`config.mk`:
```
export PLATFORM = ihp-sg13g2
export DESIGN_NAME = pontuacao_scanner
export DESIGN_NICKNAME = d
export VERILOG_FILES = /design/src/rtl/pontuacao_scanner.sv
export SDC_FILE = /design/constraint.sdc
export NUM_CORES = 1
export LEC_CHECK = 0
export BUFFER_PORTS_ARGS = -buffer_cell sg13g2_buf_2
export CAP_MARGIN = 10
export CORE_MARGIN = 20
export CORE_UTILIZATION = 45
export CTS_CLUSTER_DIAMETER = 80
export DETAILED_ROUTE_END_ITERATION = 12
export PLACE_DENSITY = 0.64
export SYNTH_ARGS = -nofsm -noshare
export SYNTH_HDL_FRONTEND = slang
export SYNTH_SLANG_ARGS = --single-unit
```
`constraint.sdc`:
```
create_clock -name clk -period 6.11 [get_ports clk]
set_input_delay 1.222 -clock clk [delete_from_list [all_inputs] [get_ports clk]]
set_output_delay 1.222 -clock clk [all_outputs]
set_load 0.05 [all_outputs]
```
`src/rtl/pontuacao_scanner.sv`:
```
// pontuacao_scanner: read-only board scorer. Streams the 32 rows of one
// player's board through the controller's pontuacao read port, counts intact,
// hit and water-shot cells, and publishes registered totals with a done pulse.
module pontuacao_scanner #(
    parameter int unsigned READ_LAT = 2
) (
    input  logic        clk,
    input  logic        resetGeral,
    input  logic        start,
    input  logic        jogador,
    input  logic        grant,
    input  logic [63:0] dataReadPontuacao,
    output logic        readyPontuacao,
    output logic [4:0]  pontuacao_addr,
    output logic        jogadorPontuacao,
    output logic        busy,
    output logic        done,
    output logic [10:0] navios,
    output logic [10:0] acertos,
    output logic [10:0] erros,
    output logic        derrota
);

    localparam logic [4:0] LastRow = 5'd31;

    typedef enum logic [1:0] {
        StIdle,
        StReq,
        StDrain,
        StDone
    } state_e;

    // Number of 2-bit cells in a row equal to the given code (0..32).
    function automatic logic [5:0] count_code(input logic [63:0] row, input logic [1:0] code);
        logic [5:0] n;
        n = '0;
        for (int i = 0; i < 32; i++) begin
            if (row[2*i +: 2] == code) begin
                n = n + 6'd1;
            end
        end
        return n;
    endfunction

    state_e              state_q, state_d;
    logic [4:0]          req_addr_q, req_addr_d;
    logic [4:0]          cap_addr_q, cap_addr_d;
    // One valid tag per granted request; the oldest bit marks a returning row.
    logic [READ_LAT-1:0] tag_q, tag_d;
    logic [10:0]         acc_nav_q, acc_nav_d;
    logic [10:0]         acc_hit_q, acc_hit_d;
    logic [10:0]         acc_err_q, acc_err_d;
    logic                jog_q, jog_d;
    logic [10:0]         nav_q, hit_q, err_q;
    logic                derrota_q;

    logic [5:0]          row_nav, row_hit, row_err;
    logic                push;
    logic                capture;
    logic                publish;

    // Per-row cell counts of the data currently on the read bus.
    always_comb begin
        row_nav = count_code(dataReadPontuacao, 2'b01);
        row_hit = count_code(dataReadPontuacao, 2'b10);
        row_err = count_code(dataReadPontuacao, 2'b11);
    end

    // Next-state logic: request issue, tag pipeline, capture and grant-loss recovery.
    always_comb begin
        state_d    = state_q;
        req_addr_d = req_addr_q;
        cap_addr_d = cap_addr_q;
        tag_d      = tag_q;
        acc_nav_d  = acc_nav_q;
        acc_hit_d  = acc_hit_q;
        acc_err_d  = acc_err_q;
        jog_d      = jog_q;
        push       = 1'b0;
        capture    = 1'b0;
        publish    = 1'b0;

        unique case (state_q)
            StIdle: begin
                if (start) begin
                    state_d    = StReq;
                    req_addr_d = '0;
                    cap_addr_d = '0;
                    tag_d      = '0;
                    acc_nav_d  = '0;
                    acc_hit_d  = '0;
                    acc_err_d  = '0;
                    jog_d      = jogador;
                end
            end
            StReq, StDrain: begin
                if (!grant) begin
                    // In-flight reads are lost: restart from the first uncaptured row.
                    tag_d      = '0;
                    req_addr_d = cap_addr_q;
                    state_d    = StReq;
                end else begin
                    capture  = tag_q[READ_LAT-1];
                    push     = (state_q == StReq);
                    tag_d    = tag_q << 1;
                    tag_d[0] = push;
                    if (capture) begin
                        acc_nav_d  = acc_nav_q + {5'd0, row_nav};
                        acc_hit_d  = acc_hit_q + {5'd0, row_hit};
                        acc_err_d  = acc_err_q + {5'd0, row_err};
                        cap_addr_d = cap_addr_q + 5'd1;
                    end
                    if (state_q == StReq) begin
                        req_addr_d = req_addr_q + 5'd1;
                        if (req_addr_q == LastRow) begin
                            state_d = StDrain;
                        end
                    end else if (capture && (cap_addr_q == LastRow)) begin
                        // Last row lands now; totals are loaded so they are valid with done.
                        state_d = StDone;
                        publish = 1'b1;
                    end
                end
            end
            StDone: begin
                state_d = StIdle;
            end
            default: begin
                state_d = StIdle;
            end
        endcase
    end

    // Scan state registers.
    always_ff @(posedge clk or negedge resetGeral) begin
        if (!resetGeral) begin
            state_q    <= StIdle;
            req_addr_q <= '0;
            cap_addr_q <= '0;
            tag_q      <= '0;
            acc_nav_q  <= '0;
            acc_hit_q  <= '0;
            acc_err_q  <= '0;
            jog_q      <= 1'b0;
        end else begin
            state_q    <= state_d;
            req_addr_q <= req_addr_d;
            cap_addr_q <= cap_addr_d;
            tag_q      <= tag_d;
            acc_nav_q  <= acc_nav_d;
            acc_hit_q  <= acc_hit_d;
            acc_err_q  <= acc_err_d;
            jog_q      <= jog_d;
        end
    end

    // Published totals: hold until a scan completes.
    always_ff @(posedge clk or negedge resetGeral) begin
        if (!resetGeral) begin
            nav_q     <= '0;
            hit_q     <= '0;
            err_q     <= '0;
            derrota_q <= 1'b0;
        end else if (publish) begin
            nav_q     <= acc_nav_d;
            hit_q     <= acc_hit_d;
            err_q     <= acc_err_d;
            derrota_q <= (acc_nav_d == 11'd0) && (acc_hit_d != 11'd0);
        end
    end

    // Port outputs decoded from the state register.
    always_comb begin
        readyPontuacao = (state_q == StReq) || (state_q == StDrain);
        busy           = (state_q != StIdle);
        done           = (state_q == StDone);
        pontuacao_addr = '0;
        if (state_q == StReq) begin
            pontuacao_addr = req_addr_q;
        end else if (state_q == StDrain) begin
            pontuacao_addr = LastRow;
        end
    end

    assign jogadorPontuacao = jog_q;
    assign navios           = nav_q;
    assign acertos          = hit_q;
    assign erros            = err_q;
    assign derrota          = derrota_q;

endmodule

```
==> impl_metrics.ini, run 1 <==
[timing]
finalSetupViolCount = 0
fin_tns_setup_ps = 0
tightest_slew_ps = 409
max-slew-margin-rel_pct = 83.7
max_freq_ghz = 0.174
drv_fanout = 1
whs_ps = 280
drv_slew = 0
finalCritPeriodShare_pct = 94.1
skew_ps = 5.79
period_needed_ps = 5750
hold_viol = 0

[worst_setup_path]
critPathKind = in2reg
crit_path_frequent_cell = xnor2_1
r2r-end = derrota
worst_path_largest_cell_delay_ps = 310
cpMaxStageDelayCell = nor4_1
r2r-start = state_q[0]
r2r_setup_slack_ps = 3520
cp_max_fo = 8
ff2ff_path_depth = 13
crit_buf_inv = 2
critPathLaunchType = input port
worstPathRequired_ps = 6270
cp_top_family = simple AND/OR/NAND/NOR gates
worstPathArrival_ps = 5910
crit_cells = 26
end_kind = register

[clocking]
cts.clk_slew.worst_paths_ps = 30
cts_buffers = 17
cts.path.max_buffers = 2
postCtsHoldBufs = 0
cts_tree = built
clk_latency_ps = 300
cts.sinks = 82
htreeDepth = 4
clockRootBuffer = buf_8

[floorplanning]
die_h_microns = 271
fp.coreArea_sq_um = 52400
rows = 60
die_area_sq_um = 73600
ioPinCount = 112
initial_utilization_pct = 46.0
nWellTaps = 0
fp.dieW_microns = 271

[power_and_ir_drop]
power_density_nw_per_um2 = 204
ir_drop_uv = 10900
total_power_mw = 4.95
p_leak_nw = 1850

[final_layout]
stdcell_area_sq_um = 24300
fillerInstances = 3310
drive_gt1_share_pct = 7.89
diodes = 0
nNetsFinal = 2109
area_growth_pct = 0.942

[synthesis]
netlist_top_cells_count = nand2_1, buf_1, nor2_1
synth_fp_nets = 2152
ys_seq_elements = 82
yosysWarnings = 1
syn_area_sq_um = 24100
synth_seq_area_share_pct = 16.7
synth.area.top_cells = dfrbpq_1, xnor2_1, mux2_1
synth_most_common_cell = nand2_1
yosysTopAreaCellShare_pct = 16.7
ys_types = 38
syn_area_per_cell_sq_um = 11.6
synthCells = 2083
synthFlopType = dfrbpq_1
synth_top_cell_by_area = dfrbpq_1

[drt]
wl_metal4_microns = 2040
postRouteAntennaNets = 0
routed_wl_microns = 49200
wl_metal3_microns = 21400
viasPerCell = 6.57
routed.top_layer = Metal4
drcViolationCount = 0
drt_iter0_drc = 777
routedLengthmetal2_microns = 25800
detail_route.first_pass.iterations = 5
num_vias = 13500
drt-wirelength-per-cell_microns = 24.0

[global_route]
grt_max_degree = 17
grt_first_pass_wirelength_microns = 78900
antenna_found_initial = 0
grt-ovfl-total = 0
grt_pass1_vias = 13000
track_usage_pct = 8.61

[place]
dp_hpwl_microns = 40900
port_buffers = 111
globalplace.congestion = 0.505
dpl_cell_area_sq_um = 23200

[worst_hold_path]
hold-path-endpoint = erros[7]
hold_start = erros[7]
hold_depth = 2
hold_class = reg2reg

[run_status]
status = finished with violations
violations = max-fanout violations

[flow_run]
cap_violations = 0
## worst max-delay path by stage
| stage | startpoint | endpoint | slack (ps) |
|---|---|---|---|
| 6_report | dataReadPontuacao[3] | derrota | 360 |
| 5_1_grt | dataReadPontuacao[4] | derrota | -20 |
| 3_3_place_gp | dataReadPontuacao[4] | navios[9] | -130 |
| 3_5_place_dp | dataReadPontuacao[4] | derrota | -300 |
| 2_1_floorplan | dataReadPontuacao[4] | derrota | 710 |
| 4_1_cts | dataReadPontuacao[4] | derrota | 20 |
## sequential cells by signal, indices dropped and copies added (netlist names)
| register | flops |
|---|---|
| state_q | 2 |
| acc_hit_q | 11 |
| tag_q | 2 |
| req_addr_q | 5 |
| acc_err_q | 11 |
| acertos | 11 |
| navios | 11 |
| erros | 11 |
| derrota | 1 |
| cap_addr_q | 5 |
| acc_nav_q | 11 |
| jogadorPontuacao | 1 |
## cell families after synthesis
group / share of synthesized area [%]
flops: 16.7
xor+xnor: 11.8
mux: 6.94
simple gates: 35.9
compound gates: 17.1
buf+inv: 11.7
## power breakdown
part / internal [mW] / total, mW / switching, mW
logic: 1.45 / 3.51 / 2.06
registers: 0.815 / 0.862 / 0.0470
clock network: 0.398 / 0.576 / 0.176
total: 2.66 / 4.95 / 2.29
## repair_timing
item	CTS	global route
setup buffers	0	29
resized for setup	0	1
setup endpoints to repair	0	22
## cell type report
| cell class | instances | area [sq um] | area share, % |
|---|---|---|---|
| clock buffer | 17 | 749 | 3.08 |
| clock inverter | 14 | 76.2 | 0.313 |
| inverter | 56 | 305 | 1.25 |
| multi-input combinational | 1654 | 17300 | 71.0 |
| sequential | 82 | 4020 | 16.5 |
| timing repair buffer | 229 | 1910 | 7.84 |
## worst reg2reg max path: stages (launching register included)
cell and delay, ps:
dfrbpq_1 180, nor2b_1 240, nor2_1 150, inv_1 170, nand3_1 330, nand2_1 270, buf_1 210, o21ai_1 80
nand2_1 50, o21ai_1 110, nor4_1 200, nand2_1 80, nor4_1 260, a22oi_1 120
## metrics by stage
stage	util, %	std cells	setup WS, ps
after CTS	45.9	2023	15.4
after global placement	44.4	1992	-127
after detailed placement	44.4	1992	-301
after global routing	46.4	2052	-22.8
final	46.4	2052	357
after floorplan	-	2083	714
## placed cells by master, fill, tap and decap left out, drive strengths merged
cell / count
inv: 70
or3: 14
and2: 57
nand3: 109
mux2: 90
and4: 21
or2: 26
nor3: 65
o21ai: 162
nor4: 54
nand2b: 72
nand4: 36
mux4: 1
dfrbpq: 82
or4: 8
a21o: 55
a22oi: 53
nor2: 169
nand3b: 10
a21oi: 105
xor2: 41
a221oi: 28
buf: 246
nor2b: 77
nand2: 223
and3: 24
xnor2: 154
## per-layer routing
| layer | track usage [%] | up-vias |
|---|---|---|
| Metal5 | 0 | - |
| Metal4 | 0.182 | 0 |
| Metal3 | 13.4 | 349 |
| Metal2 | 21.8 | 6120 |
| Metal1 | - | 7015 |
Power figures use the tool's default switching activity.
==> run 2, diff against run 1 <==
--- a/config.mk
+++ b/config.mk
@@ -8,10 +8,11 @@
 export BUFFER_PORTS_ARGS = -buffer_cell sg13g2_buf_2
 export CAP_MARGIN = 10
 export CORE_MARGIN = 20
-export CORE_UTILIZATION = 45
+export CORE_UTILIZATION = 30
 export CTS_CLUSTER_DIAMETER = 80
 export DETAILED_ROUTE_END_ITERATION = 12
-export PLACE_DENSITY = 0.64
+export PLACE_DENSITY = 0.47
+export REMOVE_ABC_BUFFERS = 1
 export SYNTH_ARGS = -nofsm -noshare
 export SYNTH_HDL_FRONTEND = slang
 export SYNTH_SLANG_ARGS = --single-unit
==> impl_metrics.ini, run 2 (same netlist as run 1, synthesis figures left out) <==
[global_route]
grt_first_pass_wirelength_microns = 86100
grt_max_degree = 17
antenna_found_initial = 0
grt-ovfl-total = 0
track_usage_pct = 6.77
grt_pass1_vias = 13200

[final_layout]
layout_common_cells = nand2_1, nor2_1, o21ai_1, xnor2_1, buf_1
multi_input_area_sq_um = 17300
regArea_sq_um = 4020
area_growth_pct = 2.10
stdcell_area_sq_um = 24600
fillerInstances = 5458
drive_gt1_share_pct = 7.86
nNetsFinal = 2144
fin_util_pct = 31.0
final_common_cell = nand2_1
diodes = 0

[worst_setup_path]
crit_path_frequent_cell = buf_1
cpMaxStageDelayCell = a221oi_1
worstPathArrival_ps = 5910
crit_path_start = dataReadPontuacao[2]
end_kind = register
r2r-start = state_q[0]
critPathLaunchType = input port
critPathKind = in2reg
cp_max_fo = 8
worstPathRequired_ps = 6200
worst_path_largest_cell_delay_ps = 340

[timing]
hold_viol = 0
tightest_slew_ps = 551
drv_slew = 0
fin_tns_setup_ps = 0
setup_slack_ps = 298
finalCritPeriodShare_pct = 95.1
finalSetupViolCount = 0
drv_fanout = 1
rsz0062_at_grt = yes
max-slew-margin-rel_pct = 78.0
skew_ps = 12.6
period_needed_ps = 5810
max_freq_ghz = 0.172

[power_and_ir_drop]
clock_power_share_pct = 11.8
p_int_mw = 2.73
p_seq_share_pct = 17.1
netSwitchingPower_mw = 2.31
total_power_mw = 5.05
combPwrFrac_pct = 71.1
ir_drop_uv = 3560
switching_share_pct = 45.8
p_leak_nw = 3500
power_density_nw_per_um2 = 205

[worst_hold_path]
hold_start = navios[2]
hold_class = reg2reg

[clocking]
cts.path.max_buffers = 2
clockRootBuffer = buf_16
htreeDepth = 4
cts_tree = built
cts.clk_slew.worst_paths_ps = 30
cts.sinks = 82
postCtsHoldBufs = 0
clk_latency_ps = 220
cts_buffers = 17

[drt]
routedLengthmetal2_microns = 30700
wl_metal3_microns = 22700
wl_metal4_microns = 1690
routed_wl_microns = 55000
postRouteAntennaNets = 0
routed.top_layer = Metal5
drt-wirelength-per-cell_microns = 26.4
viasPerCell = 6.51
num_vias = 13600
drt_iter0_drc = 803
detail_route.first_pass.iterations = 5
drcViolationCount = 0

[place]
port_buffers = 111
globalplace.congestion = 0.499
dp_hpwl_microns = 46100
dp_slack_ps = -365
dpl_cell_area_sq_um = 23600

[floorplanning]
die_area_sq_um = 105000
die_h_microns = 323
nWellTaps = 0
initial_utilization_pct = 30.4
fp.dieW_microns = 323
ioPinCount = 112
rows = 74
fp.coreArea_sq_um = 79200

[run_status]
status = finished with violations
violations = max-fanout violations

[flow_run]
cap_violations = 0
-- run 2: cell types whose count changed in the layout (fill, tap and decap cells not counted) --
cell / delta
or4_1: +1
buf_2: +3
buf_8: -1
buf_1: +32
or4_2: -1
buf_16: +1
-- run 2: worst max-delay path: cells and delay by family --
family                    cells  cell delay [ps]
xor gates and xnor gates      4              630
buffers and inverters         7              850
AOI/OAI and AO/OA             9             1600
and+or+nand+nor               8             1000
muxes                         3              600
-- run 2: worst paths after layout --
| check | slack (ps) | to | cells after the start |
|---|---|---|---|
| min in group asynchronous | 1250 | req_addr_q[4] | 1 |
| worst min register to register | 280 | navios[2] | 2 |
| worst max-delay path | 300 | derrota | 31 |
| worst max register to register | 3680 | derrota | 15 |
| max in group asynchronous | 3910 | acertos[5] | 5 |
| worst min-delay path | 280 | navios[2] | 2 |
-- run 2: power by group through the flow --
stage                     combinational [mW]  clock, mW  sequential [mW]
final                                   3.59      0.597            0.862
after global routing                    4.00      0.630            0.869
after CTS                               3.55      0.604            0.862
after detailed placement                3.54          0            0.868
after global placement                  3.48          0            0.868
after floorplan                         2.67          0            0.860
-- run 2: what timing repair did --
action | in CTS | in global routing
cloned | 0 | 0
pin swaps | 1 | 12
setup buffers | 2 | 21
setup endpoints to repair | 1 | 10
resized for setup | 0 | 0
-- run 2: cell type report --
type,count,area share (%)
Clock buffer,17,3.14
Inverter,56,1.24
Sequential cell,82,16.3
Timing Repair Buffer,264,8.81
Multi-Input combinational cell,1654,70.2
Clock inverter,14,0.310
-- run 2: layer usage --
| metal | up-vias | track usage, % |
|---|---|---|
| Metal1 | 7090 | - |
| Metal2 | 6184 | 17.5 |
| Metal3 | 308 | 10.2 |
| Metal4 | 2 | 0.110 |
| Metal5 | - | 0 |
-- run 2: stage by stage --
step	cells	hold slack (ps)
floorplan	1792	279
global placement	2033	270
detailed placement	2033	275
CTS	2066	284
global route	2087	306
finish	2087	279
==> run 3, diff against run 2 <==
--- a/config.mk
+++ b/config.mk
@@ -5,6 +5,7 @@
 export SDC_FILE = /design/constraint.sdc
 export NUM_CORES = 1
 export LEC_CHECK = 0
+export ABC_AREA = 1
 export BUFFER_PORTS_ARGS = -buffer_cell sg13g2_buf_2
 export CAP_MARGIN = 10
 export CORE_MARGIN = 20
==> impl_metrics.ini, run 3 <==
[worst_setup_path]
critPathKind = in2reg
crit_path_frequent_cell = nand2_2
worstPathArrival_ps = 6740
worst_path_largest_cell_delay_ps = 150
cpMaxStageDelayCell = nand3_1
cp_max_fo = 4
end_kind = register
critPathLaunchType = input port
worstPathRequired_ps = 6290

[synthesis]
muxShareOfSynthArea_pct = 2.23
synth.area.top_cells = dfrbpq_1, nand3_1, nand2_1
synth_seq_area_share_pct = 20.4
synth_comb_area_leader = simple AND/OR/NAND/NOR gates
synthCells = 1813
syn_area_per_cell_sq_um = 10.8
ys_types = 37
synth_compound_area_share_pct = 6.05
yosysTopAreaCellShare_pct = 20.4
synth_xor_area_share_pct = 7.60
synthFlopType = dfrbpq_1
synth_top_cell_by_area = dfrbpq_1
ys_seq_elements = 82
syn_area_sq_um = 19700
synth-simple-area-share_pct = 51.0
netlist_top_cells_count = nand2_1, nand3_1, inv_1
synth_most_common_cell = nand2_1
yosysWarnings = 1

[drt]
drt-wirelength-per-cell_microns = 17.1
detail_route.first_pass.iterations = 4
drcViolationCount = 0
routed_wl_microns = 43600
num_vias = 12600
drt_iter0_drc = 442
viasPerCell = 4.91
postRouteAntennaNets = 0

[timing]
max_freq_ghz = 0.152
tightest_slew_ps = 359
max-slew-margin-rel_pct = 85.7
setup_slack_ps = -455
finalCritPeriodShare_pct = 107
hold_viol = 0
fin_tns_setup_ps = -10080
drv_fanout = 1
period_needed_ps = 6570
skew_ps = 5.71
finalSetupViolCount = 40
rsz0062_at_grt = yes
drv_slew = 0
whs_ps = 294

[final_layout]
fillerInstances = 4421
layout_common_cells = buf_1, nand3_1, nand2_1, inv_1, nand2_2
drive_gt1_share_pct = 22.5
stdcell_area_sq_um = 26300
area_growth_pct = 33.9
finalNonFillerCells = 2556
nNetsFinal = 2613
final_common_cell = buf_1
diodes = 0

[clocking]
clk_latency_ps = 290
cts_tree = built
cts.sinks = 82
clockRootBuffer = buf_8
postCtsHoldBufs = 0
htreeDepth = 4
cts.path.max_buffers = 2
cts_buffers = 17
cts.clk_slew.worst_paths_ps = 30

[run_status]
violations = max-fanout violations, negative setup slack
status = finished with violations

[floorplanning]
rows = 67
fp.coreArea_sq_um = 64800
initial_utilization_pct = 30.4
nWellTaps = 0
ioPinCount = 112
fp.dieW_microns = 296
die_h_microns = 296
die_area_sq_um = 87700

[global_route]
grt_first_pass_wirelength_microns = 70700
grt_max_degree = 17
antenna_found_initial = 0
track_usage_pct = 6.42
grt-ovfl-total = 0
grt_pass1_vias = 12700

[place]
dp_slack_ps = -810
dp_cells = 2346
globalplace.congestion = 0.503
port_buffers = 111
dpl_cell_area_sq_um = 23300
dp_hpwl_microns = 35600

[power_and_ir_drop]
ir_drop_uv = 8060
power_density_nw_per_um2 = 156
p_leak_nw = 2500

[worst_hold_path]
hold_class = reg2reg

[flow_run]
cap_violations = 0
run 3: cell type report:
| cell class | count | area [sq um] | area share (%) |
|---|---|---|---|
| inverters | 286 | 1660 | 6.31 |
| clock buffers | 17 | 749 | 2.85 |
| repair buffers | 765 | 6120 | 23.3 |
| flip-flops and latches | 82 | 4020 | 15.3 |
| clock inverters | 14 | 76.2 | 0.289 |
| multi-input cells | 1392 | 13700 | 52.0 |
run 3: power breakdown:
group	internal [mW]	switching, mW
logic	1.19	1.45
clock network	0.398	0.182
registers	0.833	0.0334
run 3: cells by family (layout without fill, tap and decap cells):
| logic type | count (synthesis) | in the layout |
|---|---|---|
| muxes | 24 | 24 |
| buffers and inverters | 339 | 1082 |
| xor gates and xnor gates | 103 | 103 |
| DFF | 82 | 82 |
| and+or+nand+nor | 1140 | 1140 |
| AOI/OAI and AO/OA | 125 | 125 |
run 3: worst paths after layout:
| kind | from | endpoint | slack, ps | depth (start not counted) |
|---|---|---|---|---|
| setup / recovery | dataReadPontuacao[3] | acertos[8] | -460 | 68 |
| hold / removal | navios[0] | navios[0] | 290 | 2 |
| setup reg to reg | state_q[0] | derrota | 3480 | 19 |
| hold reg to reg | navios[0] | navios[0] | 290 | 2 |
| max in group asynchronous | resetGeral | acertos[1] | 4190 | 4 |
| min in group asynchronous | resetGeral | req_addr_q[3] | 1160 | 1 |
run 3: through the flow:
step	power [mW]	util [%]
floorplan	2.44	-
global placement	3.12	36.0
detailed placement	3.15	36.0
CTS	3.96	39.2
global route	4.46	40.6
finish	4.10	40.6
run 3: critical path, delay by kind of cell:
kind            cells  cell delay (ps)
compound gates      2              210
simple gates       44             3430
mux                 1               90
xor+xnor            5              600
buf+inv            16             1140
run 3: repair_timing:
item | CTS | global route
gates resized for setup | 91 | 117
setup buffers | 118 | 84
endpoints found under the setup margin | 40 | 66
hold endpoints to repair | 0 | 0
pin swaps | 132 | 219
run 3: per-layer routing:
layer | vias to the layer above | wire (microns) | GRT usage (%)
Metal5 | - | 0 | 0
Metal4 | 0 | 701 | 0.0146
Metal3 | 129 | 18200 | 10.3
Metal2 | 5181 | 24700 | 15.9
Metal1 | 7250 | - | -
